$ cat src/rtl/rnd_mem_tester.sv
// rnd_mem_tester: random-pattern memory test sequencer.
// Each pass saves the generator state, writes one random word to every
// address, restores the generator, then reads every address back and
// compares it against the regenerated stream.
// Optional feature macro: RND_TEST_ERRLOG_EN enables first-error capture
// (err_addr/err_exp/err_got). Without it those outputs are tied to 0.
module rnd_mem_tester #(
  parameter int DATA_W    = 16,
  parameter int ADDR_W    = 10,
  parameter int INIT_LEN  = 8,
  parameter int ERRCNT_W  = 16,
  parameter int PASSCNT_W = 8
) (
  input  logic                 clk,
  input  logic                 rst_n,
  input  logic                 run,
  output logic                 rnd_init,
  output logic                 rnd_save,
  output logic                 rnd_restore,
  output logic                 rnd_next,
  input  logic [DATA_W-1:0]    rnd_in,
  output logic                 mem_req,
  output logic                 mem_rnw,
  output logic [ADDR_W-1:0]    mem_addr,
  output logic [DATA_W-1:0]    mem_wdata,
  input  logic                 mem_ack,
  input  logic [DATA_W-1:0]    mem_rdata,
  output logic                 busy,
  output logic [PASSCNT_W-1:0] pass_cnt,
  output logic [ERRCNT_W-1:0]  err_cnt,
  output logic [ADDR_W-1:0]    err_addr,
  output logic [DATA_W-1:0]    err_exp,
  output logic [DATA_W-1:0]    err_got
);

  localparam logic [3:0] S_INIT = 4'd0;
  localparam logic [3:0] S_IDLE = 4'd1;
  localparam logic [3:0] S_SAVE = 4'd2;
  localparam logic [3:0] S_WR   = 4'd3;
  localparam logic [3:0] S_WNX  = 4'd4;
  localparam logic [3:0] S_RST  = 4'd5;
  localparam logic [3:0] S_RD   = 4'd6;
  localparam logic [3:0] S_RNX  = 4'd7;
  localparam logic [3:0] S_PASS = 4'd8;

  localparam int CNT_W = $clog2(INIT_LEN + 1);
  localparam logic [CNT_W-1:0] INIT_END = CNT_W'(INIT_LEN);

  logic [3:0]       state;
  logic [CNT_W-1:0] init_cnt;
  logic             last_addr;
  logic             rd_ack;
  logic             mismatch;

  assign last_addr = &mem_addr;
  assign rd_ack    = (state == S_RD) && mem_ack;
  assign mismatch  = (mem_rdata != rnd_in);

  // init_cnt == 0 only in the post-reset cycle, which keeps every output low
  assign rnd_init    = (state == S_INIT) && (init_cnt != '0);
  assign rnd_save    = (state == S_SAVE);
  assign rnd_restore = (state == S_RST);
  assign rnd_next    = (state == S_WNX) || (state == S_RNX);
  assign mem_req     = (state == S_WR) || (state == S_RD);
  assign mem_rnw     = (state == S_RD);
  assign mem_wdata   = (state == S_WR) ? rnd_in : '0;
  assign busy        = (state != S_IDLE) && !((state == S_INIT) && (init_cnt == '0));

  // sequencer FSM, address and pass counter
  always_ff @(posedge clk) begin
    if (!rst_n) begin
      state    <= S_INIT;
      init_cnt <= '0;
      mem_addr <= '0;
      pass_cnt <= '0;
    end else begin
      case (state)
        S_INIT: begin
          if (init_cnt == INIT_END) state <= S_IDLE;
          else                      init_cnt <= init_cnt + CNT_W'(1);
        end
        S_IDLE: begin
          mem_addr <= '0;
          if (run) state <= S_SAVE;
        end
        S_SAVE: state <= S_WR;
        S_WR:   if (mem_ack) state <= S_WNX;
        S_WNX: begin
          if (last_addr) begin
            mem_addr <= '0;
            state    <= S_RST;
          end else begin
            mem_addr <= mem_addr + ADDR_W'(1);
            state    <= S_WR;
          end
        end
        S_RST:  state <= S_RD;
        S_RD:   if (mem_ack) state <= S_RNX;
        S_RNX: begin
          if (last_addr) begin
            mem_addr <= '0;
            state    <= S_PASS;
          end else begin
            mem_addr <= mem_addr + ADDR_W'(1);
            state    <= S_RD;
          end
        end
        S_PASS: begin
          pass_cnt <= pass_cnt + PASSCNT_W'(1);
          state    <= run ? S_SAVE : S_IDLE;
        end
        default: state <= S_INIT;
      endcase
    end
  end

  // saturating mismatch counter
  always_ff @(posedge clk) begin
    if (!rst_n)                              err_cnt <= '0;
    else if (rd_ack && mismatch && !(&err_cnt)) err_cnt <= err_cnt + ERRCNT_W'(1);
  end

`ifdef RND_TEST_ERRLOG_EN
  logic err_seen;

  // latch the first mismatch after reset, hold it thereafter
  always_ff @(posedge clk) begin
    if (!rst_n) begin
      err_seen <= 1'b0;
      err_addr <= '0;
      err_exp  <= '0;
      err_got  <= '0;
    end else if (rd_ack && mismatch && !err_seen) begin
      err_seen <= 1'b1;
      err_addr <= mem_addr;
      err_exp  <= rnd_in;
      err_got  <= mem_rdata;
    end
  end
`else
  assign err_addr = '0;
  assign err_exp  = '0;
  assign err_got  = '0;
`endif

endmodule

$ cat config.mk
export PLATFORM = ihp-sg13g2
export DESIGN_NAME = rnd_mem_tester
export DESIGN_NICKNAME = d
export VERILOG_FILES = /design/src/rtl/rnd_mem_tester.sv
export SDC_FILE = /design/constraint.sdc
export NUM_CORES = 1
export LEC_CHECK = 0
export BUFFER_PORTS_ARGS = -buffer_cell sg13g2_buf_2
export CORE_UTILIZATION = 40
export DETAILED_ROUTE_END_ITERATION = 10
export HOLD_SLACK_MARGIN = 0.1
export PLACE_DENSITY = 0.67
export RECOVER_POWER = 25
export SETUP_SLACK_MARGIN = 0.02
export SYNTH_ARGS = -nofsm -noshare
export SYNTH_HDL_FRONTEND = slang
export SYNTH_SLANG_ARGS = --single-unit
$ cat constraint.sdc
create_clock -name clk -period 2.75 [get_ports clk]
set_input_delay 0.825 -clock clk [delete_from_list [all_inputs] [get_ports clk]]
set_output_delay 0.825 -clock clk [all_outputs]
set_load 0.01 [all_outputs]
# --- Word-level counts from Yosys, hierarchy flattened ---
# Index checks and enable logic that the tools add are counted.
totals:
  ff_bits: 42
  out_inout_bits: 99
  elab_cells: 55
op_classes:
  n_addsub: 4
  n_eq_ne: 15
  muxes: 11
  n_bitwise: 1
  n_reduce_logical: 19
op_table:
  columns: ["op", "count"]
  rows:
  - ["one-hot mux 4 bit (9 select lines)", 1]
  - ["two-way mux 4 bit", 5]
  - ["one-hot mux 10 bit (2 select lines)", 1]
  - ["adder 16 x 1 -> 16 bit (second input constant)", 1]
  - ["== test 4 x 3 -> 1 bit (second input constant)", 4]
  - ["two-way mux 16 bit", 1]
  - ["inequality test 16 bit", 1]
  - ["AND reduction 16 bit", 1]
  - ["adder 10 x 1 -> 10 bit (second input constant)", 1]
  - ["two-way mux 10 bit", 1]
  - ["AND reduction 10 bit", 1]
  - ["adder 8 x 1 -> 8 bit (second input constant)", 1]
  - ["== test 4 x 2 -> 1 bit (second input constant)", 2]
  - ["== test 4 bit (second input constant)", 2]
  - ["zero test 4 bit", 2]
  - ["logical AND 1 bit", 6]
  - ["adder 4 x 1 -> 4 bit (second input constant)", 1]
  - ["== test 4 x 1 -> 1 bit (second input constant)", 1]
  - ["inequality test 2 x 1 -> 1 bit (second input constant)", 2]
  - ["inequality test 2 bit (second input constant)", 2]
  - ["inequality test 4 x 1 -> 1 bit (second input constant)", 1]
  - ["AND reduction 4 bit", 1]
  - ["nonzero test 4 bit", 1]
  - ["two-way mux 3 bit", 1]
  - ["other kinds (7)", 9]

# --- Longest topological paths before layout ---
# Gate-level depths: netlist (run 1).
depth:
  word_depth: 4
  mapped_depth: 7
  ltp_nobuf: 5

# --- Worst setup path after synthesis (run 1) ---
# No wires, ideal clock.
synth_path:
  path_type: "input-to-reg"
  from: "in rnd_in[4]"
  to: "reg err_cnt[10]"
  t_arrival_ps: 1667
  setup_slack_ps: 957
  cell_stages: 7
  n_path_buf: 2
  cell_sequence: "xor2_1 nor4_1 and4_1 buf_2 buf_2 or3_1 a21oi_1"
synth_via:
  elab_chain_len: 3
synth_lines:
  columns: ["item", "line_no", "rtl"]
  rows:
  - ["from (decl)", "21", "input logic [DATA_W-1:0] rnd_in,"]
  - ["inequality test 16 bit", "57", "assign mismatch = (mem_rdata != rnd_in);"]
  - ["logical AND 1 bit (2 in series)", "120", "else if (rd_ack && mismatch && !(&err_cnt)) err_cnt <= err_cnt + ERRCNT_W'(1);"]
  - ["to (signal assigned)", "120", null]
  - ["to (decl)", "30", "output logic [ERRCNT_W-1:0] err_cnt,"]
# Every way passes these cells.
# A chain may end at the register's enable or synchronous reset.

# --- Final worst setup path (run 1) ---
layout_path:
  from: "reg state[2]"
  to: "out mem_wdata[3]"
layout_via:
  elab_chain_len: 2
layout_lines:
  columns: ["item", "line_no", "rtl"]
  rows:
  - ["from (decl)", "49", "logic [3:0] state;"]
  - ["from (signal assigned)", "110", "state <= run ? S_SAVE : S_IDLE;"]
  - ["== test 4 x 2 -> 1 bit", "66", "assign mem_wdata = (state == S_WR) ? rnd_in : '0;"]
  - ["two-way mux 16 bit", "66", null]
  - ["to (decl)", "25", "output logic [DATA_W-1:0] mem_wdata,"]
# Every way passes these cells.

==> results of run 1 <==
## registers in the layout, summed over array words and instances, names as in the netlist
name and count:
state 4, mem_addr 10, init_cnt 4, err_cnt 16, pass_cnt 8
## through the flow
stage	utilization [%]	setup slack (ns)	instances	total power (W)
after CTS	49.7	0.592	515	0.00139
final	49.6	0.630	515	0.00138
after detailed placement	48.5	0.600	500	0.00111
after global placement	48.5	0.595	500	0.00111
after floorplan	-	0.957	451	0.00106
after global routing	49.6	0.477	515	0.00145
## synthesized netlist by cell type, drive strengths merged
| cell type | instances |
|---|---|
| a22oi | 2 |
| mux2 | 9 |
| dfrbpq | 42 |
| nor3 | 16 |
| nand3 | 15 |
| nand3b | 1 |
| xor2 | 25 |
| a21oi | 14 |
| o21ai | 13 |
| a221oi | 3 |
| or2 | 3 |
| nand4 | 11 |
| nand2b | 7 |
| nor2 | 43 |
| buf | 60 |
| nor4 | 14 |
| tiehi | 1 |
| and3 | 6 |
| inv | 13 |
| tielo | 1 |
| or3 | 5 |
| xnor2 | 9 |
| or4 | 2 |
| nand2 | 18 |
| and2 | 29 |
| nor2b | 5 |
| and4 | 2 |
## cell type report
cell class	count	area share, %
multi-input cells	252	40.3
flip-flops and latches	42	31.9
repair buffers	109	14.8
tie cells	84	9.45
clock buffers	9	2.02
inverters	13	1.10
clock inverters	6	0.506
## power by group through the flow
stage          Clock (W)  Sequential, W  Combinational [W]
6_report        0.000278       0.000873           0.000230
5_1_grt         0.000314       0.000875           0.000258
4_1_cts         0.000289       0.000872           0.000229
3_5_place_dp           0       0.000884           0.000227
3_3_place_gp           0       0.000883           0.000223
2_1_floorplan          0       0.000879           0.000178
## worst min path at each step
stage | start | cells after the start | to
detailed placement | err_cnt[15] | 2 | err_cnt[15]
global placement | err_cnt[15] | 2 | err_cnt[15]
floorplan | err_cnt[4] | 2 | err_cnt[4]
CTS | err_cnt[15] | 2 | err_cnt[15]
finish | err_cnt[15] | 2 | err_cnt[15]
global route | mem_addr[9] | 2 | mem_addr[9]
## worst max-delay path, cell delays in order (launching register included)
cell,delay [ns]
dfrbpq_1,0.25
or2_2,0.19
nor2_1,0.20
buf_1,0.21
and2_1,0.12
buf_2,0.09
## layout by cell type, fill, tap and decap left out, types with 2 or more instances in the layout
cell type	n
nor4_1	13
mux2_1	9
and2_1	28
inv_1	19
nand4_1	11
and3_1	6
nand2_1	18
buf_4	9
nor2b_2	3
buf_2	89
or3_1	5
nor3_1	16
nor2_1	43
tielo	42
a22oi_1	2
a21oi_1	14
tiehi	42
xnor2_1	9
or4_1	2
dfrbpq_1	42
nand3_1	15
a221oi_1	3
o21ai_1	13
xor2_1	25
buf_1	20
or2_1	2
nor2b_1	2
nand2b_1	7
## kinds of logic (layout without fill, tap and decap cells)
family / after synthesis / count (layout) / share of synthesized area (%)
other cells: 2 / 84 / 0.273
simple gates: 177 / 177 / 31.0
buf+inv: 73 / 137 / 11.8
compound gates: 32 / 32 / 5.84
mux: 9 / 9 / 3.07
xor+xnor: 34 / 34 / 9.29
flops: 42 / 42 / 38.7
## per-layer routing
layer | GRT usage, % | share of wire [%] | wire length, um | vias up
Metal5 | 0 | 0 | 0 | -
Metal2 | 16.5 | 52 | 6000 | 1134
Metal1 | - | - | - | 1436
Metal4 | 0 | 1.3 | 149 | 0
Metal3 | 11.5 | 47 | 5370 | 32
==> results.yml, run 1 <==
clocking:
  cts.clk_slew.worst_paths_ns: 0.05
  post_cts_resized: 0
  insertion_delay_ns: 0.23
  cts.sinks: 42
  max-clock-path-buffers: 2
  post_cts.repair.setup_buffers: 0
  cts_root_buffer: "buf_4"
  cts_tree: "built"
  numCtsBuffers: 9
  cts_max_level: 3
  ctsHoldBuffers: 0
global_routing:
  track_usage_pct: 6.88
  grt_pass1_wl_um: 17600
  grt_pass1_vias: 2711
  grt_overflow: 0
  antenna_found_initial: 0
  grt_max_degree: 9
job:
  maxCapViolCount: 0
logic_synthesis:
  synth_top_area_cell: "dfrbpq_1"
  syn_inst: 369
  ys_ff_latch: 42
  yosysSeqAreaShare_pct: 38.7
  post_synth.cell_area_avg_um2: 14.4
  yosys.area.top_type_share_pct: 38.7
  synthTopCellsByArea: "dfrbpq_1 (39%), buf_1 (7.1%), xor2_1 (6.8%)"
  synthDistinctLibCells: 36
  synth_area_um2: 5310
  yosys_warnings: 1
hold_path:
  hold_class: "register to register"
worst_setup_path:
  r2r_cells: 6
  path_class: "register to primary output"
  crit_path_start_kind: "register"
  crit_end: "mem_wdata[3]"
  r2r-start: "state[3]"
  startpoint: "state[2]"
  regToRegSetupSlack_ns: 1.32
  cp_max_fo: 8
  worstReg2RegEnd: "pass_cnt[7]"
  end_kind: "primary output"
  cp.required_ns: 1.93
  arrival_ns: 1.30
detailed_routing:
  avgViaCountPerCell: 5.05
  wl_per_cell_um: 22.4
  ant_nets: 0
  dr.pass1.iters: 4
  num_vias: 2602
  drt_iter0_markers: 127
  route.detailed.drc: 0
  totalWireLength_um: 11500
floorplanning:
  dieWidth_um: 150
  dieArea_um2: 22600
  fp-row-count: 30
  core_um2: 13000
  pin_count: 135
  die_y_um: 150
  taps: 0
  start_util_pct: 40.8
pwr:
  power.density_nw_per_um2: 214
  p_comb_share_pct: 16.7
  p_sw_share_pct: 22.1
  leakage_nw: 425
  worst_ir_drop_vdd_v: 0.00839
  p_switching_w: 0.000305
  pwr-share-seq_pct: 63.2
  p_int_w: 0.00108
  power_frac_clock_pct: 20.1
place:
  globalplace.congestion: 0.624
  portBuffers: 92
  placed_cell_area_um2: 6310
  place_hpwl_um: 9410
sta:
  finalMaxSlewViolations: 0
  rsz0062_at_grt: "false"
  min_period_ns: 2.12
  finClkSkew_ns: 0.00450
  tightest_slew_ns: 0.450
  period_share_pct: 77.1
  whs_ns: 0.326
  max_freq_ghz: 0.472
  hold_viol: 0
  slew_headroom_pct: 82.0
  setup_viol: 0
  tns_ns: 0
  drv_fanout: 0
layout:
  fin_area_um2: 6450
  diodes: 0
  nNetsFinal: 547
  multi_input_area_um2: 2600
  area_growth_pct: 21.5
  seqCellArea_um2: 2060
  nFillCells: 818
  drive_gt1_share_pct: 20.4
run_status:
  status: "complete, no violations"
Note: power is estimated with default switching activity, not from simulation.
==> run 2, diff against run 1 <==
--- a/config.mk
+++ b/config.mk
@@ -5,11 +5,12 @@
 export SDC_FILE = /design/constraint.sdc
 export NUM_CORES = 1
 export LEC_CHECK = 0
+export ABC_AREA = 1
 export BUFFER_PORTS_ARGS = -buffer_cell sg13g2_buf_2
 export CORE_UTILIZATION = 40
 export DETAILED_ROUTE_END_ITERATION = 10
 export HOLD_SLACK_MARGIN = 0.1
-export PLACE_DENSITY = 0.67
+export PLACE_DENSITY = 0.68
 export RECOVER_POWER = 25
 export SETUP_SLACK_MARGIN = 0.02
 export SYNTH_ARGS = -nofsm -noshare
==> constraint.sdc (replaced) <==
create_clock -name clk -period 2.2 [get_ports clk]
set_input_delay 0.66 -clock clk [delete_from_list [all_inputs] [get_ports clk]]
set_output_delay 0.66 -clock clk [all_outputs]
set_load 0.01 [all_outputs]
==> run 2 against run 1 <==
- clock skew hardly changed
- total power is 34% higher
- die area is 5.0% lower
- non-clock buffer count is 4 lower
- combinational power is 70% higher
- sequential power is 28% higher
- largest cell class unchanged
- largest power group unchanged
==> results.yml, run 2 <==
global_routing:
  grt_max_degree: 9
  antenna_found_initial: 0
  grt_pass1_wl_um: 16300
  track_usage_pct: 6.74
  grt_overflow: 0
  grt_pass1_vias: 2581
sta:
  setup_viol: 0
  slew_headroom_pct: 85.3
  min_period_ns: 1.80
  rsz0062_at_grt: "false"
  drv_fanout: 0
  hold_viol: 0
  max_freq_ghz: 0.557
  tns_ns: 0
  tightest_slew_ns: 0.370
  finalMaxSlewViolations: 0
  finClkSkew_ns: 0.00444
  period_share_pct: 81.7
layout:
  multi_input_area_um2: 2220
  seqCellArea_um2: 2060
  final_util_pct: 51.0
  nNetsFinal: 572
  diodes: 0
  regMostFlops: "err_cnt"
  area_growth_pct: 24.8
  final_cell_mix: "buf_2 (72), nor2_1 (63), inv_1 (51)"
  top_regs: "err_cnt: 16 flops, mem_addr: 10 flops, pass_cnt: 8 flops"
  layout_commonest_cell: "buf_2"
  largest_register_ffs: 16
  drive_gt1_share_pct: 16.9
  nFillCells: 766
clocking:
  cts_root_buffer: "buf_4"
  cts.clk_slew.worst_paths_ns: 0.05
  post_cts_resized: 0
  cts.sinks: 42
  cts_max_level: 3
  insertion_delay_ns: 0.23
  max-clock-path-buffers: 2
  post_cts.repair.setup_buffers: 0
  cts_tree: "built"
  ctsHoldBuffers: 0
  numCtsBuffers: 9
logic_synthesis:
  yosysSeqAreaShare_pct: 41.4
  synth_area_um2: 4960
  yosys.area.top_type_share_pct: 41.4
  synth_top_area_cell: "dfrbpq_1"
  ys_ff_latch: 42
  yosysMostFrequentCell: "nor2_1"
  yosys_warnings: 1
  ys_top_cells_by_count: "nor2_1 (62), buf_1 (46), inv_1 (45)"
  synthTopCellsByArea: "dfrbpq_1 (41%), nor2_1 (9.1%), buf_1 (6.7%)"
  post_synth.cell_area_avg_um2: 12.8
  syn_inst: 387
  dominantRegCellSynth: "dfrbpq_1"
  synthDistinctLibCells: 28
job:
  maxCapViolCount: 0
worst_setup_path:
  cp_max_fo: 8
  cp.required_ns: 1.54
  r2r_cells: 9
  end_kind: "primary output"
  crit_path_start_kind: "register"
  path_class: "register to primary output"
  regToRegSetupSlack_ns: 0.41
  arrival_ns: 1.14
detailed_routing:
  ant_nets: 0
  drt_iter0_markers: 143
  route.detailed.drc: 0
  avgViaCountPerCell: 4.81
  wl_per_cell_um: 19.8
  num_vias: 2595
  dr.pass1.iters: 4
  totalWireLength_um: 10700
place:
  portBuffers: 92
  globalplace.congestion: 0.483
  place_hpwl_um: 8890
floorplanning:
  dieArea_um2: 21400
  pin_count: 135
  core_um2: 12200
  fp-row-count: 29
  taps: 0
  die_y_um: 146
  dieWidth_um: 146
  start_util_pct: 40.8
pwr:
  leakage_nw: 387
  power.density_nw_per_um2: 299
  worst_ir_drop_vdd_v: 0.00318
  finalPower_w: 0.00185
hold_path:
  hold_class: "register to register"
  hold_depth: 2
run_status:
  status: "complete, no violations"
==> run 2: layer usage <==
| layer | wire length [um] | share of wire (%) | GRT usage (%) | vias up |
|---|---|---|---|---|
| Metal5 | 0 | 0 | 0 | - |
| Metal4 | 141 | 1.3 | 0 | 0 |
| Metal3 | 3820 | 36 | 9.26 | 36 |
| Metal2 | 6710 | 63 | 18.9 | 1128 |
| Metal1 | - | - | - | 1431 |
==> run 2: kinds of logic (layout without fill, tap and decap cells) <==
kind of cell	Yosys count	in the layout	synth area share [%]
other	2	84	0.292
DFF	42	42	41.4
and+or+nand+nor	197	197	33.0
xor gates and xnor gates	18	18	5.26
AOI/OAI and AO/OA	33	33	6.72
buffers and inverters	95	166	13.3
==> run 2: path summary, 6_finish.rpt <==
kind | end | start
setup reg to reg | err_cnt[3] | err_cnt[0]
hold / removal | mem_addr[6] | mem_addr[6]
setup / recovery | mem_wdata[8] | state[2]
hold reg to reg | mem_addr[6] | mem_addr[6]
==> run 2: worst max-delay path, stage by stage, from the launching register on <==
cell,delay (ns)
dfrbpq_1,0.21
nor2_1,0.13
inv_1,0.11
nor2_1,0.08
inv_1,0.06
buf_1,0.15
nor2b_1,0.09
buf_2,0.10
==> run 2: power by group <==
part / total (W) / switching [W] / internal [W]
Sequential: 0.00112 / 0.0000294 / 0.00109
Clock: 0.000341 / 0.000183 / 0.000159
Combinational: 0.000391 / 0.000239 / 0.000152
Total: 0.00185 / 0.000451 / 0.00140
==> run 2: per-stage QoR <==
| stage | cells | setup slack [ns] | area, um2 | hold slack, ns |
|---|---|---|---|---|
| final | 540 | 0.404 | 6200 | 0.303 |
| after global routing | 540 | 0.219 | 6200 | 0.338 |
| after CTS | 540 | 0.388 | 6240 | 0.306 |
| after detailed placement | 525 | 0.452 | 6080 | 0.292 |
| after global placement | 525 | 0.474 | 6080 | 0.292 |
| after floorplan | 469 | 0.728 | 5560 | 0.275 |
==> run 2: final cells by class <==
class / instances / share of cell area [%]
Tie cell: 84 / 9.84
Clock inverter: 6 / 0.527
Inverter: 46 / 4.07
Timing Repair Buffer: 105 / 14.4
Clock buffer: 9 / 2.11
Sequential cell: 42 / 33.2
Multi-Input combinational cell: 248 / 35.8
==> run 3, diff against run 2 <==
--- a/config.mk
+++ b/config.mk
@@ -5,12 +5,12 @@
 export SDC_FILE = /design/constraint.sdc
 export NUM_CORES = 1
 export LEC_CHECK = 0
-export ABC_AREA = 1
+export ABC_AREA = 0
 export BUFFER_PORTS_ARGS = -buffer_cell sg13g2_buf_2
 export CORE_UTILIZATION = 40
 export DETAILED_ROUTE_END_ITERATION = 10
 export HOLD_SLACK_MARGIN = 0.1
-export PLACE_DENSITY = 0.68
+export PLACE_DENSITY = 0.67
 export RECOVER_POWER = 25
 export SETUP_SLACK_MARGIN = 0.02
 export SYNTH_ARGS = -nofsm -noshare
==> constraint.sdc (replaced) <==
create_clock -name clk -period 1.7 [get_ports clk]
set_input_delay 0.51 -clock clk [delete_from_list [all_inputs] [get_ports clk]]
set_output_delay 0.51 -clock clk [all_outputs]
set_load 0.01 [all_outputs]
==> run 3 against run 2 <==
- total power rose by 21%
- sequential share of layout area fell by 1.8 points
- non-clock buffer count up 13
- sequential power increased by 26%
- clock-buffer cell count did not move
- cell area rose by 5.9%
- combinational power is 2% lower
- highest routed layer unchanged
- clock power up 32%
- register-to-register slack worse by 0.23 ns
- die area up 5.3%
==> results.yml, run 3 (same netlist as run 1, synthesis figures left out) <==
worst_setup_path:
  cp_max_fo: 6
  path_buf_inv: 3
  end_kind: "primary output"
  cp.required_ns: 1.19
  path_class: "register to primary output"
  arrival_ns: 1.06
  crit_path_start_kind: "register"
  cp_top_family: "simple AND/OR/NAND/NOR gates"
  crit_slowest_cell: "dfrbpq_1"
  crit_chain: "nand2_1, nor2_2, buf_8, buf_1, and2_1, buf_2"
  cpPeakStageDelay_ns: 0.25
job:
  maxCapViolCount: 0
detailed_routing:
  totalWireLength_um: 11300
  drt-metal2-wl_um: 5790
  ant_nets: 0
  drt_iter0_markers: 64
  metal3_length_um: 5410
  num_vias: 2580
  wl_per_cell_um: 21.6
  route.detailed.drc: 0
  avgViaCountPerCell: 4.92
  dr.pass1.iters: 4
  routed-wl-metal4_um: 107
clocking:
  cts_max_level: 3
  numCtsBuffers: 9
  cts.clk_slew.worst_paths_ns: 0.05
  max-clock-path-buffers: 2
  insertion_delay_ns: 0.23
  cts_tree: "built"
  cts.sinks: 42
  cts_root_buffer: "buf_4"
pwr:
  power_frac_clock_pct: 20.1
  worst_ir_drop_vdd_v: 0.00651
  p_int_w: 0.00174
  leakage_nw: 425
  pwr-share-seq_pct: 62.8
  p_switching_w: 0.000496
  power.density_nw_per_um2: 342
  p_comb_share_pct: 17.0
  p_sw_share_pct: 22.1
layout:
  nFillCells: 797
  layout_commonest_cell: "buf_2"
  nNetsFinal: 556
  area_growth_pct: 23.5
  final_cells: 524
  regMostFlops: "err_cnt"
  drive_gt1_share_pct: 18.5
  top_regs: "err_cnt: 16 flops, mem_addr: 10 flops, pass_cnt: 8 flops"
  final_cell_mix: "buf_2 (76), nor2_1 (42), tielo (42), dfrbpq_1 (42), tiehi (42)"
  diodes: 0
  largest_register_ffs: 16
sta:
  min_period_ns: 1.57
  finClkSkew_ns: 0.00536
  finalMaxSlewViolations: 0
  whs_ns: 0.324
  period_share_pct: 92.6
  setup_viol: 0
  tightest_slew_ns: 0.272
  max_freq_ghz: 0.636
  tns_ns: 0
  slew_headroom_pct: 89.2
  drv_fanout: 0
  hold_viol: 0
  rsz0062_at_grt: "true"
global_routing:
  grt_overflow: 0
  grt_pass1_wl_um: 17600
  grt_pass1_vias: 2727
  track_usage_pct: 6.82
  antenna_found_initial: 0
  grt_max_degree: 9
floorplanning:
  dieArea_um2: 22600
  start_util_pct: 40.8
  dieWidth_um: 150
  pin_count: 135
  fp-row-count: 30
  taps: 0
  core_um2: 13000
  die_y_um: 150
place:
  portBuffers: 92
  place_hpwl_um: 9320
  dp.cells: 504
  globalplace.congestion: 0.608
hold_path:
  hold_class: "register to register"
run_status:
  status: "complete, no violations"
-- run 3: cell types whose count changed in the layout (fill, tap and decap cells not counted), moves of 13 or more --
cell	delta
nor2_1	-21
nor2b_1	-26
nand2_1	-26
and2_1	+26
inv_1	-32
xor2_1	+13
-- run 3: final timing paths --
kind	startpoint	endpoint	slack, ns	cells after the start
setup / recovery	state[1]	mem_wdata[0]	0.13	6
hold / removal	err_cnt[14]	err_cnt[14]	0.32	2
setup reg to reg	state[2]	err_cnt[13]	0.18	8
hold reg to reg	err_cnt[14]	err_cnt[14]	0.32	2
-- run 3: what timing repair did --
item	in CTS	in global routing
pin swaps	0	1
setup buffers	0	5
hold buffers	0	0
endpoints found under the setup margin	13	14
gates resized for setup	1	0
endpoints found under the hold margin	0	0
-- run 3: metal layers --
layer   global-route usage (%)  share of wire (%)  vias to the layer above
Metal2                    15.6                 51                     1101
Metal3                    12.0                 48                       26
Metal4                       0               0.95                        0
Metal5                       0                  0                        -
Metal1                       -                  -                     1453
-- run 3: power groups by stage --
stage	combinational, W	clock (W)	sequential (W)
2_1_floorplan	0.000287	0	0.00142
3_3_place_gp	0.000371	0	0.00142
3_5_place_dp	0.000374	0	0.00143
4_1_cts	0.000376	0.000473	0.00141
5_1_grt	0.000431	0.000516	0.00141
6_report	0.000382	0.000451	0.00141
-- run 3: through the flow --
step	setup WS [ns]	util (%)	cell area [um2]	total power, W
global route	0.0130	50.4	6560	0.00235
floorplan	0.222	-	5910	0.00171
global placement	0.0514	49.0	6370	0.00180
detailed placement	-0.0187	49.0	6370	0.00180
CTS	0.0566	50.3	6540	0.00225
finish	0.127	50.4	6560	0.00224
-- run 3: final cells by class --
class | count | area [um2] | area share, %
Clock buffer | 9 | 131 | 1.99
Clock inverter | 6 | 32.7 | 0.498
Inverter | 13 | 70.8 | 1.08
Multi-Input combinational cell | 252 | 2610 | 39.9
Sequential cell | 42 | 2060 | 31.4
Tie cell | 84 | 610 | 9.29
Timing Repair Buffer | 118 | 1040 | 15.9
-- run 3: tightest hold or removal path, delay by kind of cell, from the launching register on --
family	cells	cell delay (ns)
flops	1	0.19
buf+inv	1	0.03
compound gates	1	0.06
